===== config.mk =====
export PLATFORM = asap7
export DESIGN_NAME = clk_div_n_detector_flat
export DESIGN_NICKNAME = d
export VERILOG_FILES = /design/src/rtl/clk_div_n_detector_if.sv /design/src/rtl/clk_div_n_detector.sv /design/src/flat_wrapper.sv
export SDC_FILE = /design/constraint.sdc
export NUM_CORES = 1
export LEC_CHECK = 0
export BUFFER_PORTS_ARGS = -buffer_cell BUFx2_ASAP7_75t_R
export CORE_MARGIN = 1
export CORE_UTILIZATION = 45
export CORNER = BC
export CTS_CLUSTER_DIAMETER = 20
export DETAILED_ROUTE_END_ITERATION = 10
export GPL_ROUTABILITY_DRIVEN = 0
export GPL_TIMING_DRIVEN = 0
export PLACE_DENSITY = 0.67
export SYNTH_ARGS = -nofsm -noshare
export SYNTH_HDL_FRONTEND = slang
export SYNTH_SLANG_ARGS = --single-unit

===== constraint.sdc =====
# times in ps, capacitances in fF
create_clock -name clk -period 270 [get_ports clk]
set_clock_uncertainty 10 [all_clocks]
set_input_delay 13.5 -clock clk [delete_from_list [all_inputs] [get_ports clk]]
set_output_delay 13.5 -clock clk [all_outputs]
set_load 10 [all_outputs]

===== src/rtl/clk_div_n_detector_if.sv =====
// clk_div_n_detector_if: divided-clock input and measurement results.
// master drives the divided clock, slave is the detector.
interface clk_div_n_detector_if #(
  parameter int W = 8
);
  logic         clk_div_in;
  logic [W-1:0] n_out;
  logic [W-1:0] high_out;
  logic         meas_valid;
  logic         locked;
  logic         timeout;

  modport master (
    output clk_div_in,
    input  n_out,
    input  high_out,
    input  meas_valid,
    input  locked,
    input  timeout
  );

  modport slave (
    input  clk_div_in,
    output n_out,
    output high_out,
    output meas_valid,
    output locked,
    output timeout
  );
endinterface


===== src/rtl/clk_div_n_detector.sv =====
// clk_div_n_detector: measures period N and high time of a divided clock.
// Define CLK_DIV_DET_SYNC_EN to add a 2-flop input synchronizer.
module clk_div_n_detector #(
  parameter int W        = 8,
  parameter int LOCK_CNT = 2
) (
  input logic                 clk,
  input logic                 rst,
  clk_div_n_detector_if.slave bus
);

  typedef enum logic {
    IDLE,
    MEAS
  } state_t;

  localparam logic [W-1:0] MAX = '1;
  localparam logic [3:0] LOCK_TH = 4'(LOCK_CNT - 1);

  state_t state;
  state_t state_nx;

  logic src;
  logic s;
  logic s_d;
  logic rise;

  logic [W-1:0] period_cnt;
  logic [W-1:0] high_cnt;
  logic [W-1:0] n_q;
  logic [W-1:0] high_q;
  logic         valid_q;
  logic         lock_q;
  logic         to_q;
  logic         fresh;
  logic [3:0]   match_cnt;
  logic [3:0]   match_nx;
  logic         lock_nx;
  logic         same;

  logic start;
  logic done;
  logic expire;
  logic count;

`ifdef CLK_DIV_DET_SYNC_EN
  logic [1:0] sync;

  always_ff @(posedge clk or posedge rst) begin
    if (rst) begin
      sync <= '0;
    end else begin
      sync <= {sync[0], bus.clk_div_in};
    end
  end

  assign src = sync[1];
`else
  assign src = bus.clk_div_in;
`endif

  always_ff @(posedge clk or posedge rst) begin
    if (rst) begin
      s   <= 1'b0;
      s_d <= 1'b0;
    end else begin
      s   <= src;
      s_d <= s;
    end
  end

  assign rise = s & ~s_d;

  always_ff @(posedge clk or posedge rst) begin
    if (rst) begin
      state <= IDLE;
    end else begin
      state <= state_nx;
    end
  end

  always_comb begin
    state_nx = state;
    unique case (state)
      IDLE: begin
        if (rise) begin
          state_nx = MEAS;
        end
      end
      MEAS: begin
        if (!rise && period_cnt == MAX) begin
          state_nx = IDLE;
        end
      end
      default: state_nx = IDLE;
    endcase
  end

  // A rise always beats the timeout on the same cycle.
  always_comb begin
    start  = 1'b0;
    done   = 1'b0;
    expire = 1'b0;
    count  = 1'b0;
    if (state == MEAS) begin
      priority case (1'b1)
        rise:              done   = 1'b1;
        period_cnt == MAX: expire = 1'b1;
        default:           count  = 1'b1;
      endcase
    end else begin
      start = rise;
    end
  end

  // The first period after arming never matches, so it cannot lock alone.
  assign same = !fresh && (period_cnt == n_q);

  always_comb begin
    match_nx = 4'd0;
    if (same) begin
      match_nx = (match_cnt == 4'd15) ? 4'd15 : match_cnt + 4'd1;
    end
  end

  assign lock_nx = (match_nx >= LOCK_TH);

  always_ff @(posedge clk or posedge rst) begin
    if (rst) begin
      period_cnt <= '0;
      high_cnt   <= '0;
      n_q        <= '0;
      high_q     <= '0;
      valid_q    <= 1'b0;
      lock_q     <= 1'b0;
      to_q       <= 1'b0;
      fresh      <= 1'b0;
      match_cnt  <= '0;
    end else begin
      valid_q <= done;
      to_q    <= expire;
      if (start || done) begin
        period_cnt <= W'(1);
        high_cnt   <= W'(1);
      end else if (count) begin
        period_cnt <= period_cnt + W'(1);
        high_cnt   <= high_cnt + W'(s);
      end else if (expire) begin
        period_cnt <= '0;
        high_cnt   <= '0;
      end
      if (start) begin
        fresh <= 1'b1;
      end
      if (done) begin
        n_q       <= period_cnt;
        high_q    <= high_cnt;
        match_cnt <= match_nx;
        lock_q    <= lock_nx;
        fresh     <= 1'b0;
      end
      if (expire) begin
        match_cnt <= '0;
        lock_q    <= 1'b0;
      end
    end
  end

  assign bus.n_out      = n_q;
  assign bus.high_out   = high_q;
  assign bus.meas_valid = valid_q;
  assign bus.locked     = lock_q;
  assign bus.timeout    = to_q;

endmodule


===== src/flat_wrapper.sv =====
// flat-port wrapper written by rule: the top's interface ports become plain ports
module clk_div_n_detector_flat 
#(
  parameter int W        = 8,
  parameter int LOCK_CNT = 2
)
  (clk, rst, bus_clk_div_in, bus_n_out, bus_high_out, bus_meas_valid, bus_locked, bus_timeout);
  clk_div_n_detector_if #(.W(W)) bus_i ();
  input logic clk;
  input logic rst;
  input wire logic [$bits(bus_i.clk_div_in)-1:0] bus_clk_div_in;
  output wire logic [$bits(bus_i.n_out)-1:0] bus_n_out;
  output wire logic [$bits(bus_i.high_out)-1:0] bus_high_out;
  output wire logic [$bits(bus_i.meas_valid)-1:0] bus_meas_valid;
  output wire logic [$bits(bus_i.locked)-1:0] bus_locked;
  output wire logic [$bits(bus_i.timeout)-1:0] bus_timeout;
  assign bus_i.clk_div_in = bus_clk_div_in;
  assign bus_n_out = bus_i.n_out;
  assign bus_high_out = bus_i.high_out;
  assign bus_meas_valid = bus_i.meas_valid;
  assign bus_locked = bus_i.locked;
  assign bus_timeout = bus_i.timeout;
  clk_div_n_detector #(.W(W), .LOCK_CNT(LOCK_CNT)) u_core (.clk(clk), .rst(rst), .bus(bus_i));
endmodule

### Word level (Yosys, flattened, before mapping)

Index checks and enable logic that the tools add are counted.

* register bits: 43
* latch bits: 0
* bits in writable memories: 0
* bits in read-only memories: 0
* bits of input ports: 3
* output and inout port bits: 19
* logic and storage cells: 54
* memories kept: 0

* add/subtract/negate cells: 3
* $mul: 0
* div/mod/pow operators: 0
* magnitude comparators: 1
* equal/unequal tests: 3
* shift-type cells: 0
* multiplexer cells: 24
* bitwise operators: 3
* reductions and logical operators: 8

Operators with widths (count)
* 2-to-1 mux 8 bit: 5
* 2-to-1 mux 4 bit: 4
* 2-to-1 mux 1 bit: 14
* adder 8 x 1 -> 8 bit: 1
* adder 8 x 1 -> 8 bit (second input constant): 1
* equality test 8 bit: 1
* equality test 8 bit (second input constant): 1
* adder 4 x 1 -> 4 bit (second input constant): 1
* equality test 4 bit (second input constant): 1
* >= comparator 4 x 1 -> 1 bit (second input constant): 1
* nonzero test 2 bit: 2
* nonzero test 3 bit: 1
* logical AND 1 bit: 2
* logical NOT 1 bit: 2
* inverter 1 bit: 2
* one-hot mux 1 bit (2 select lines): 1
* bitwise AND 1 bit: 1
* logical OR 1 bit: 1

### Logic depth before layout (Yosys ltp)

Gate-level depths: netlist (run 1).

* depth after elaboration: 7
* depth in mapped cells: 6
* mapped depth without buffers: 5

### Least setup slack after synthesis (run 1)

No wires, ideal clock.

* kind: reg2reg
* start: register u_core.period_cnt[1]
* end: register u_core.period_cnt[7]
* setup time: 14.7 ps
* arrival: 169.4 ps
* required time: 245.3 ps
* slack: 76.0 ps
* stages on the path, launching flop included: 6
* buffers on the path: 1
* period minus slack after synthesis: 194.0 ps
* cells stage by stage: DFFASRHQNx1 -> BUFx6f -> OR5x1 -> OR4x1 -> XOR2x2 -> AND2x2

* cells in the longest elaborated chain, start to end: 6
* elaborated cells on any way between the ends: 11
* those cells by class: add/sub: 1; eq/ne: 1; mux: 8; reduce/logical: 1

Ends and longest elaborated chain
* from (decl): RTL line clk_div_n_detector.sv:28 `logic [W-1:0] period_cnt;`
* from (signal assigned): RTL line clk_div_n_detector.sv:146 `period_cnt <= period_cnt + W'(1);`
* equality test 8 bit: RTL line clk_div_n_detector.sv:108 `period_cnt == MAX: expire = 1'b1;`
* 2-to-1 mux 1 bit (2 in series): RTL line clk_div_n_detector.sv:106 `priority case (1'b1)`
* 2-to-1 mux 1 bit: RTL line clk_div_n_detector.sv:105 `if (state == MEAS) begin`
* 2-to-1 mux 8 bit: RTL line clk_div_n_detector.sv:145 `end else if (count) begin`
* 2-to-1 mux 8 bit: RTL line clk_div_n_detector.sv:142 `if (start || done) begin`

Several ways; a longest one is shown, not always the timed one.
A chain may end at the register's enable or synchronous reset.

### Worst setup path in the final report (run 1)

* start: register u_core.period_cnt[0]
* end: register u_core.period_cnt[7]

The elaborated chain is that of the path after synthesis.

==> results of run 1 <==
[critical path: cells and delay by family, from the launching register on]
| kind | cells | cell delay [ps] |
|---|---|---|
| flip-flops | 1 | 46 |
| AND/OR/NAND/NOR | 3 | 91 |
| XOR/XNOR | 1 | 26 |
| buffers and inverters | 1 | 18 |
[power groups by stage]
stage | logic, W | registers [W] | clock network, W
4_1_cts | 0.000284 | 0.000253 | 0.000110
2_1_floorplan | 0.000243 | 0.000255 | 0
5_1_grt | 0.000292 | 0.000256 | 0.000117
6_report | 0.000282 | 0.000253 | 0.000108
3_5_place_dp | 0.000282 | 0.000259 | 0
3_3_place_gp | 0.000280 | 0.000258 | 0
[metrics by stage]
| stage | util | std cells | area [um^2] | power [W] |
|---|---|---|---|---|
| 3_3_place_gp | 0.5423 | 312 | 33.71 | 0.0005381 |
| 5_1_grt | 0.5564 | 324 | 34.58 | 0.0006645 |
| 2_1_floorplan | - | 233 | 30.49 | 0.0004976 |
| 4_1_cts | 0.5564 | 324 | 34.58 | 0.0006466 |
| 3_5_place_dp | 0.5423 | 312 | 33.71 | 0.0005404 |
| 6_report | 0.5564 | 324 | 34.58 | 0.0006423 |
[worst max-delay path by stage]
stage	cells after the start	endpoint	slack (ps)	startpoint
final	5	u_core.period_cnt[7]	66	u_core.period_cnt[0]
after global routing	5	u_core.period_cnt[7]	64	u_core.period_cnt[1]
after CTS	5	u_core.period_cnt[7]	67	u_core.period_cnt[0]
after detailed placement	5	u_core.period_cnt[7]	71	u_core.period_cnt[0]
after global placement	5	u_core.period_cnt[7]	71	u_core.period_cnt[0]
after floorplan	5	u_core.period_cnt[7]	76	u_core.period_cnt[1]
[cells in the mapped netlist, drive strengths merged (3+ instances only)]
| library cell | count | area (um^2) |
|---|---|---|
| DFFASRHQN | 39 | 14.78 |
| INV | 36 | 1.575 |
| NAND2 | 22 | 1.925 |
| OA21 | 19 | 1.939 |
| AO21 | 15 | 1.371 |
| BUF | 11 | 1.123 |
| XNOR2 | 9 | 1.443 |
| AND3 | 7 | 0.6124 |
| OR3 | 7 | 0.6561 |
| AND4 | 6 | 0.6561 |
| AND2 | 4 | 0.3499 |
| OR4 | 4 | 0.4374 |
| OR2 | 3 | 0.2624 |
| OR5 | 3 | 0.3499 |
[kinds of logic (layout without fill, tap and decap cells)]
logic type	Yosys count	after routing	share of synthesized area
xor gates and xnor gates	11	11	0.06120
buffers and inverters	47	80	0.09358
and+or+nand+nor	59	59	0.1947
DFF	39	39	0.5129
other	1	39	0.001517
AOI/OAI and AO/OA	38	38	0.1361
[layout make-up]
cell class | instances | area (um^2)
buffer | 11 | 1.123
clock buffer | 6 | 0.4374
clock inverter | 2 | 0.1458
fill | 334 | 27.57
inverter | 36 | 1.575
multi-input combinational | 108 | 11.30
sequential | 39 | 14.78
tap | 58 | 1.691
tie | 39 | 1.706
timing repair buffer | 25 | 1.823
[per-layer routing]
layer / vias to the layer above / GRT usage / routed length [um]
M5: 0 / 0.01585 / 8
M4: 14 / 0.02588 / 37
M1: 728 / - / -
M3: 73 / 0.1122 / 224
M6: 0 / 0 / 0
M2: 1018 / 0.1375 / 190
M7: - / 0 / 0
[what timing repair did]
action	4_1_cts	5_1_grt
hold buffers	4	0
endpoints found under the hold margin	1	0
setup buffers	0	0
[state kept, by name, indices dropped and copies added (netlist names)]
| register | cells |
|---|---|
| u_core.bus.meas_valid | 1 |
| u_core.bus.timeout | 1 |
| u_core.s_d | 1 |
| u_core.bus.locked | 1 |
| u_core.high_cnt | 8 |
| u_core.bus.n_out | 8 |
| u_core.fresh | 1 |
| u_core.s | 1 |
| u_core.state | 1 |
| u_core.bus.high_out | 8 |
| u_core.period_cnt | 8 |
==> run metrics, run 1 <==
Post-CTS Resized=0; all-layer global routing usage=0.05954; RSZ-0062 raised after global routing=false; WHS Path Cells=5; Hold Fails Final Rpt=0; Leak Pwr=between 15 and 20 nW; post-DP HPWL=around 330 um; CP required=~290 ps; share of cells above drive strength 1=0.3459; final wirelength=between 400 and 500 um; switching pwr=roughly 0.00027 W; via-per-instance ratio=between 5 and 6; Ys Warns=1; Worst R2R Setup Slack=~66 ps; Clock Latency Late Sink=40 ps; Startpoint Class=register; standard-cell rows=29; core region area=slightly above 60 um^2; CP max stage delay=approximately 46 ps; Synth Flop Type=DFFASRHQNx1; mapped cell area=just under 30 um^2; WS Path Type=register to register; Starting Density=0.4638; IO buf count=21; First-pass DRT Iterations=2; Routed wire per std cell=about 1.4 um; register area share after synthesis=0.5129; Switching Share=0.4178; grt ovf=0; IO Pins=22; CTS Root Cell=BUFx2; Final period util=0.7570; FF-to-FF path depth=5; final worst path period need=just over 200 ps; hold_ws=7.520 ps; Comb pwr share=0.439; Hold EP=u_core.s; Die H=around 10 um; Critical Path Sink Type=register; die area=between 100 and 150 um^2; sequential share of power=0.394; largest net degree at the start of global routing=40; Post-DRT Antenna Nets=0; worst path cell trace=BUFx6f > OR5x1 > OR4x1 > XOR2x2 > AND2x2; CP max FO=9; TritonCTS clock tree=done; antenna cell count=0; Max-Cap Viols=0; Mean Syn Cell Area=approximately 0.15 um^2; internal power=0.0003739 W; worst slack at placement=approximately 71 ps; VDD IR max=approximately 3.5 mV; # setup viols final=0; Area Growth Syn to Fin=19.98%; setup TNS=0 ps; fmax=around 5 GHz; Hold WC Path Type=primary input to register; actual slew at the worst max-slew pin=approximately 240 ps; Num CTS Buffers=5; CP arrival=222 ps; reg-to-reg endpoint=u_core.period_cnt[7]; Max clock buf depth=2; count of cell types in the netlist=30; most frequent cells in the layout=39 x DFFASRHQNx1, 39 x TIEHIx1, 36 x INVx1, 36 x BUFx2, 22 x NAND2x1; first-pass GRT wire length=750 um; initial DRC count=26; residual DRC count=0; vias in the first global route=1684; Max Slew Vio Count=0; #FFs+latches synth=39; clk slew on worst S/H paths=26 ps; htree depth=2; Final WS setup=65.60 ps; PwrDens=18570 nW/um^2; ys async rst share=1.000; HP Start=bus_clk_div_in; Die X=~10 um; outcome=finished, final reports clean; Final nets=roughly 270; worst r2r src=u_core.period_cnt[0]; Max stage delay cell, worst path=DFFASRHQNx1; relative slew slack=0.2568; synthesized instance count=approximately 200; via count=between 1.5k and 2k; Clock Sink Count=39; Clk network pwr share=0.167
Note: power is estimated with default switching activity, not from simulation.
==> inputs of run 2 (changes only) <==
clock period = 190 ps   (was 270 ps; I/O delays follow)
==> run 2 against run 1 <==
The flow now finishes with violations (negative setup slack). Sequential cell count is the same. Combinational power grew 52%. Routed wire length grew 4.1%. Non-clock buffer count grew 21. Count of clock-buffer cells in the layout is the same. Sequential power grew 41%. Cell count grew 6.5%. Sequential share of layout area shrank 2.2 points. Global-route usage grew 0.11 points. Hold slack lost 3.5 ps. Critical path depth is the same. Core utilization grew 3.0 points.
==> run metrics, run 2 (synthesized netlist as in run 1, its figures left out) <==
outcome=finished, violations left; violated checks=negative setup slack; # placed instances=~310; First-pass DRT Iterations=3; die area=around 100 um^2; Hold WC Path Type=primary input to register; VDD IR max=4.936 mV; Max clock buf depth=2; final worst path period need=~200 ps; Starting Density=0.4638; WS Path Type=register to register; Area Growth Syn to Fin=26.55%; Die H=between 10 and 15 um; actual slew at the worst max-slew pin=roughly 250 ps; CP Launch Point=u_core.state; Final Util=0.5869; hold_ws=around 4 ps; relative slew slack=0.2275; reg-to-reg endpoint=u_core.period_cnt[7]; Non-Filler Instances=approximately 350; M2 wire length=roughly 200 um; PwrDens=25750 nW/um^2; IO Pins=22; Final WS setup=-5.510 ps; Max Slew Vio Count=0; Startpoint Class=register; Leak Pwr=~19 nW; RSZ-0062 raised after global routing=true; Worst R2R Setup Slack=-6 ps; residual DRC count=0; initial DRC count=29; core region area=between 60 and 70 um^2; fill count=between 300 and 400; grt ovf=0; largest net degree at the start of global routing=40; M3 wire len=roughly 240 um; Clock Latency Late Sink=about 39 ps; via-per-instance ratio=~5.6; FF-to-FF path depth=5; # setup viols final=2; htree depth=2; Critical Path Sink Type=register; DR top layer=M5; worst r2r src=u_core.state; CP required=just over 200 ps; Max-Cap Viols=0; antenna cell count=0; CP arrival=212 ps; Die X=10.00 um; post-DP HPWL=approximately 330 um; Post-Place Cell Area=approximately 34 um^2; fmax=5.115 GHz; all-layer global routing usage=0.06068; first-pass GRT wire length=773 um; IO buf count=21; TritonCTS clock tree=done; via count=approximately 1.9k; Post-DRT Antenna Nets=0; Final Cell Area=roughly 36 um^2; Final nets=289; share of cells above drive strength 1=0.3972; final wirelength=~480 um; most frequent cells in the layout=39 x DFFASRHQNx1, 39 x TIEHIx1, 35 x INVx1; Clock Sink Count=39; CTS Root Cell=BUFx2; Hold Fails Final Rpt=0; clk slew on worst S/H paths=27 ps; CP max FO=7; worst setup path endpoint=u_core.period_cnt[7]; vias in the first global route=1746; M4 wire len=approximately 30 um; standard-cell rows=29; Routed wire per std cell=between 1 and 1.5 um; Final period util=1.029; Power Total=approximately 0.00094 W; Num CTS Buffers=5
## run 2: cell types whose count changed in the layout (fill, tap and decap cells not counted), sizes merged
| cell | before | now |
|---|---|---|
| BUF | 42 | 63 |
## run 2: worst min path at each step
stage                              start        to  slack, ps  cells past startpoint
after floorplan           bus_clk_div_in  u_core.s        -10                      0
after global placement    bus_clk_div_in  u_core.s        0.6                      1
after detailed placement  bus_clk_div_in  u_core.s        0.8                      1
after CTS                 bus_clk_div_in  u_core.s          3                      5
after global routing      bus_clk_div_in  u_core.s          3                      5
final                     bus_clk_div_in  u_core.s          4                      5
## run 2: layer usage
layer  vias up  track usage
M4          13      0.02136
M3          64       0.1204
M1         770            -
M2        1069       0.1374
M5           0      0.01671
M7           -            0
M6           0            0
## run 2: stage by stage
stage	setup WS [ps]	TNS, ps
after detailed placement	-7.050	-31.46
final	-5.510	-9.506
after floorplan	-1.930	-1.930
after global routing	-9.354	-32.69
after CTS	-3.514	-5.407
after global placement	-7.247	-32.60
## run 2: where the power goes
part	switching (W)	internal [W]	leakage (nW)
Combinational	0.000240	0.000189	13.9
Sequential	0.0000430	0.000314	4.36
Clock	0.000105	0.0000483	0.359
## run 2: worst max-delay path, stage by stage (launching register included)
cell and delay (ps):
DFFASRHQNx1 43, BUFx3 19, OR5x1 40, OR4x1 31
XOR2x2 25, AND2x2 14
## run 2: timing repair
| item | 4_1_cts | 5_1_grt |
|---|---|---|
| cloned | 1 | 0 |
| setup buffers | 9 | 13 |
| setup endpoints to repair | 23 | 10 |
| gates resized for setup | 4 | 5 |
| hold buffers | 4 | 0 |
| endpoints found under the hold margin | 1 | 0 |
| pin swaps | 5 | 4 |
## run 2: layout make-up
type / count / area (um^2) / area share
clock inverter: 2 / 0.1458 / 0.003997
inverter: 36 / 1.589 / 0.04357
tie: 39 / 1.706 / 0.04676
buffer: 9 / 0.9914 / 0.02718
multi-input combinational: 108 / 11.30 / 0.3098
sequential: 39 / 14.78 / 0.4053
clock buffer: 6 / 0.4374 / 0.01199
timing repair buffer: 48 / 3.835 / 0.1051
tap: 58 / 1.691 / 0.04636
==> inputs of run 3 (changes only) <==
HOLD_SLACK_MARGIN = 6.0   (was not set)
==> run 3 against run 2 <==
The run still ends with negative setup slack unresolved. Design area grew 0.20%. Non-clock buffer count grew 1. Via count grew 0.73%. Sequential share of layout area shrank 0.081 points. Total power is essentially flat. Global-route usage is the same. Clock power is essentially flat. Die area is the same. Combinational power is essentially flat. First-iteration DRC count grew 31%. Critical path type unchanged.
==> run metrics, run 3 (synthesized netlist as in run 1, its figures left out) <==
post-DP HPWL=327.4 um; Register Area=between 10 and 15 um^2; CP max FO=7; Hold WC Path Type=primary input to async pin; Leak Pwr=roughly 19 nW; Final nets=290; violated checks=negative setup slack; antenna cell count=0; # setup viols final=2; most frequent cells in the layout=39 x DFFASRHQNx1, 39 x TIEHIx1, 35 x INVx1; Die X=between 10 and 15 um; grt M3 use=0.1204; clk slew on worst S/H paths=around 27 ps; Final WS setup=-5.348 ps; First-pass DRT Iterations=3; WS Path Type=register to register; Clock Latency Late Sink=around 39 ps; Post-Place Cell Area=33.71 um^2; IO buf count=21; Die H=around 10 um; core region area=just over 60 um^2; area of the multi-input gates=between 10 and 15 um^2; RSZ-0062 raised after global routing=true; Max-Cap Viols=0; Hold Fails Final Rpt=0; final worst path period need=195.3 ps; Power Total=around 0.00094 W; PwrDens=25700 nW/um^2; Routed wire per std cell=between 1 and 1.5 um; actual slew at the worst max-slew pin=between 200 and 250 ps; Critical Path Sink Type=register; Post-DRT Antenna Nets=0; share of cells above drive strength 1=0.3993; relative slew slack=0.2272; CP required=roughly 210 ps; GR peak layer=M2; VDD IR max=a little under 5 mV; Area Growth Syn to Fin=26.81%; residual DRC count=0; M3 wire len=about 240 um; Final Cell Area=~37 um^2; fill count=between 300 and 400; initial DRC count=38; vias in the first global route=about 1.8k; Clock Sink Count=39; outcome=finished, violations left; Max stage delay cell, worst path=DFFASRHQNx1; first-pass GRT wire length=slightly below 800 um; GR Util M4=0.02136; worst slack at placement=-7.050 ps; TritonCTS clock tree=done; Starting Density=0.4638; grt ovf=0; worst path cell trace=BUFx3 > OR5x1 > OR4x1 > XOR2x2 > AND2x2; Max Slew Vio Count=0; M2 wire length=around 200 um; Max clock buf depth=2; via count=a little under 2k; largest net degree at the start of global routing=40; CTS Root Cell=BUFx2; M4 wire len=33 um; Startpoint Class=register; final wirelength=478 um; M2 Track Usage GR=0.1374; IO Pins=22; standard-cell rows=29; htree depth=2; CP arrival=between 200 and 250 ps; via-per-instance ratio=5.578; Num CTS Buffers=5; all-layer global routing usage=0.06068; fmax=5.119 GHz; hold_ws=about 12 ps; Final period util=1.028; CP max stage delay=43 ps; die area=100.1 um^2
run 3: changes by cell type in the layout (fill, tap and decap cells not counted), sizes merged:
cell  delta
BUF      +1
run 3: per-stage QoR:
step,setup TNS (ps),utilization,std cells
2_1_floorplan,-1.930,-,233
3_3_place_gp,-32.60,0.5423,312
3_5_place_dp,-31.46,0.5423,312
4_1_cts,-5.407,0.5724,335
5_1_grt,-32.69,0.5881,346
6_report,-9.225,0.5881,346
run 3: path summary, 6_finish.rpt:
kind / from / end / slack (ps) / depth (start not counted)
max in group asynchronous: rst / u_core.period_cnt[2] / 111 / 2
min: rst / u_core.bus.high_out[3] / 12 / 2
min in group clk: bus_clk_div_in / u_core.s / 16 / 6
max: u_core.state / u_core.period_cnt[7] / -5 / 5
min reg2reg: u_core.fresh / u_core.fresh / 29 / 1
max reg2reg: u_core.state / u_core.period_cnt[7] / -5 / 5
run 3: area by class of cell:
cell class                 instances  area share
clock buffer                       6     0.01197
multi-input combinational        108      0.3091
sequential                        39      0.4045
tap                               58     0.04627
buffer                             9     0.02712
clock inverter                     2    0.003989
tie                               39     0.04667
inverter                          36     0.04348
timing repair buffer              49      0.1069
run 3: metal layers:
metal / share of wire / up-vias
M7: 0 / -
M6: 0 / 0
M5: 0.019 / 0
M4: 0.069 / 13
M3: 0.49 / 68
M2: 0.42 / 1077
M1: - / 772
run 3: repair_timing:
item | in CTS | in global routing
gates cloned | 1 | 0
endpoints found under the hold margin | 1 | 0
hold buffers | 5 | 0
setup buffers | 9 | 13
pin swaps | 5 | 4
endpoints found under the setup margin | 23 | 10
resized for setup | 4 | 5
run 3: critical path, delay by kind of cell, from the launching register on:
family,cells,cell delay [ps]
XOR/XNOR,1,25
buffers and inverters,1,19
AND/OR/NAND/NOR,3,84
flip-flops,1,43
run 3: report_power, final:
part	internal, W	total [W]	switching, W
sequential	0.000314	0.000357	0.0000430
clock	0.0000483	0.000153	0.000105
combinational	0.000189	0.000429	0.000240
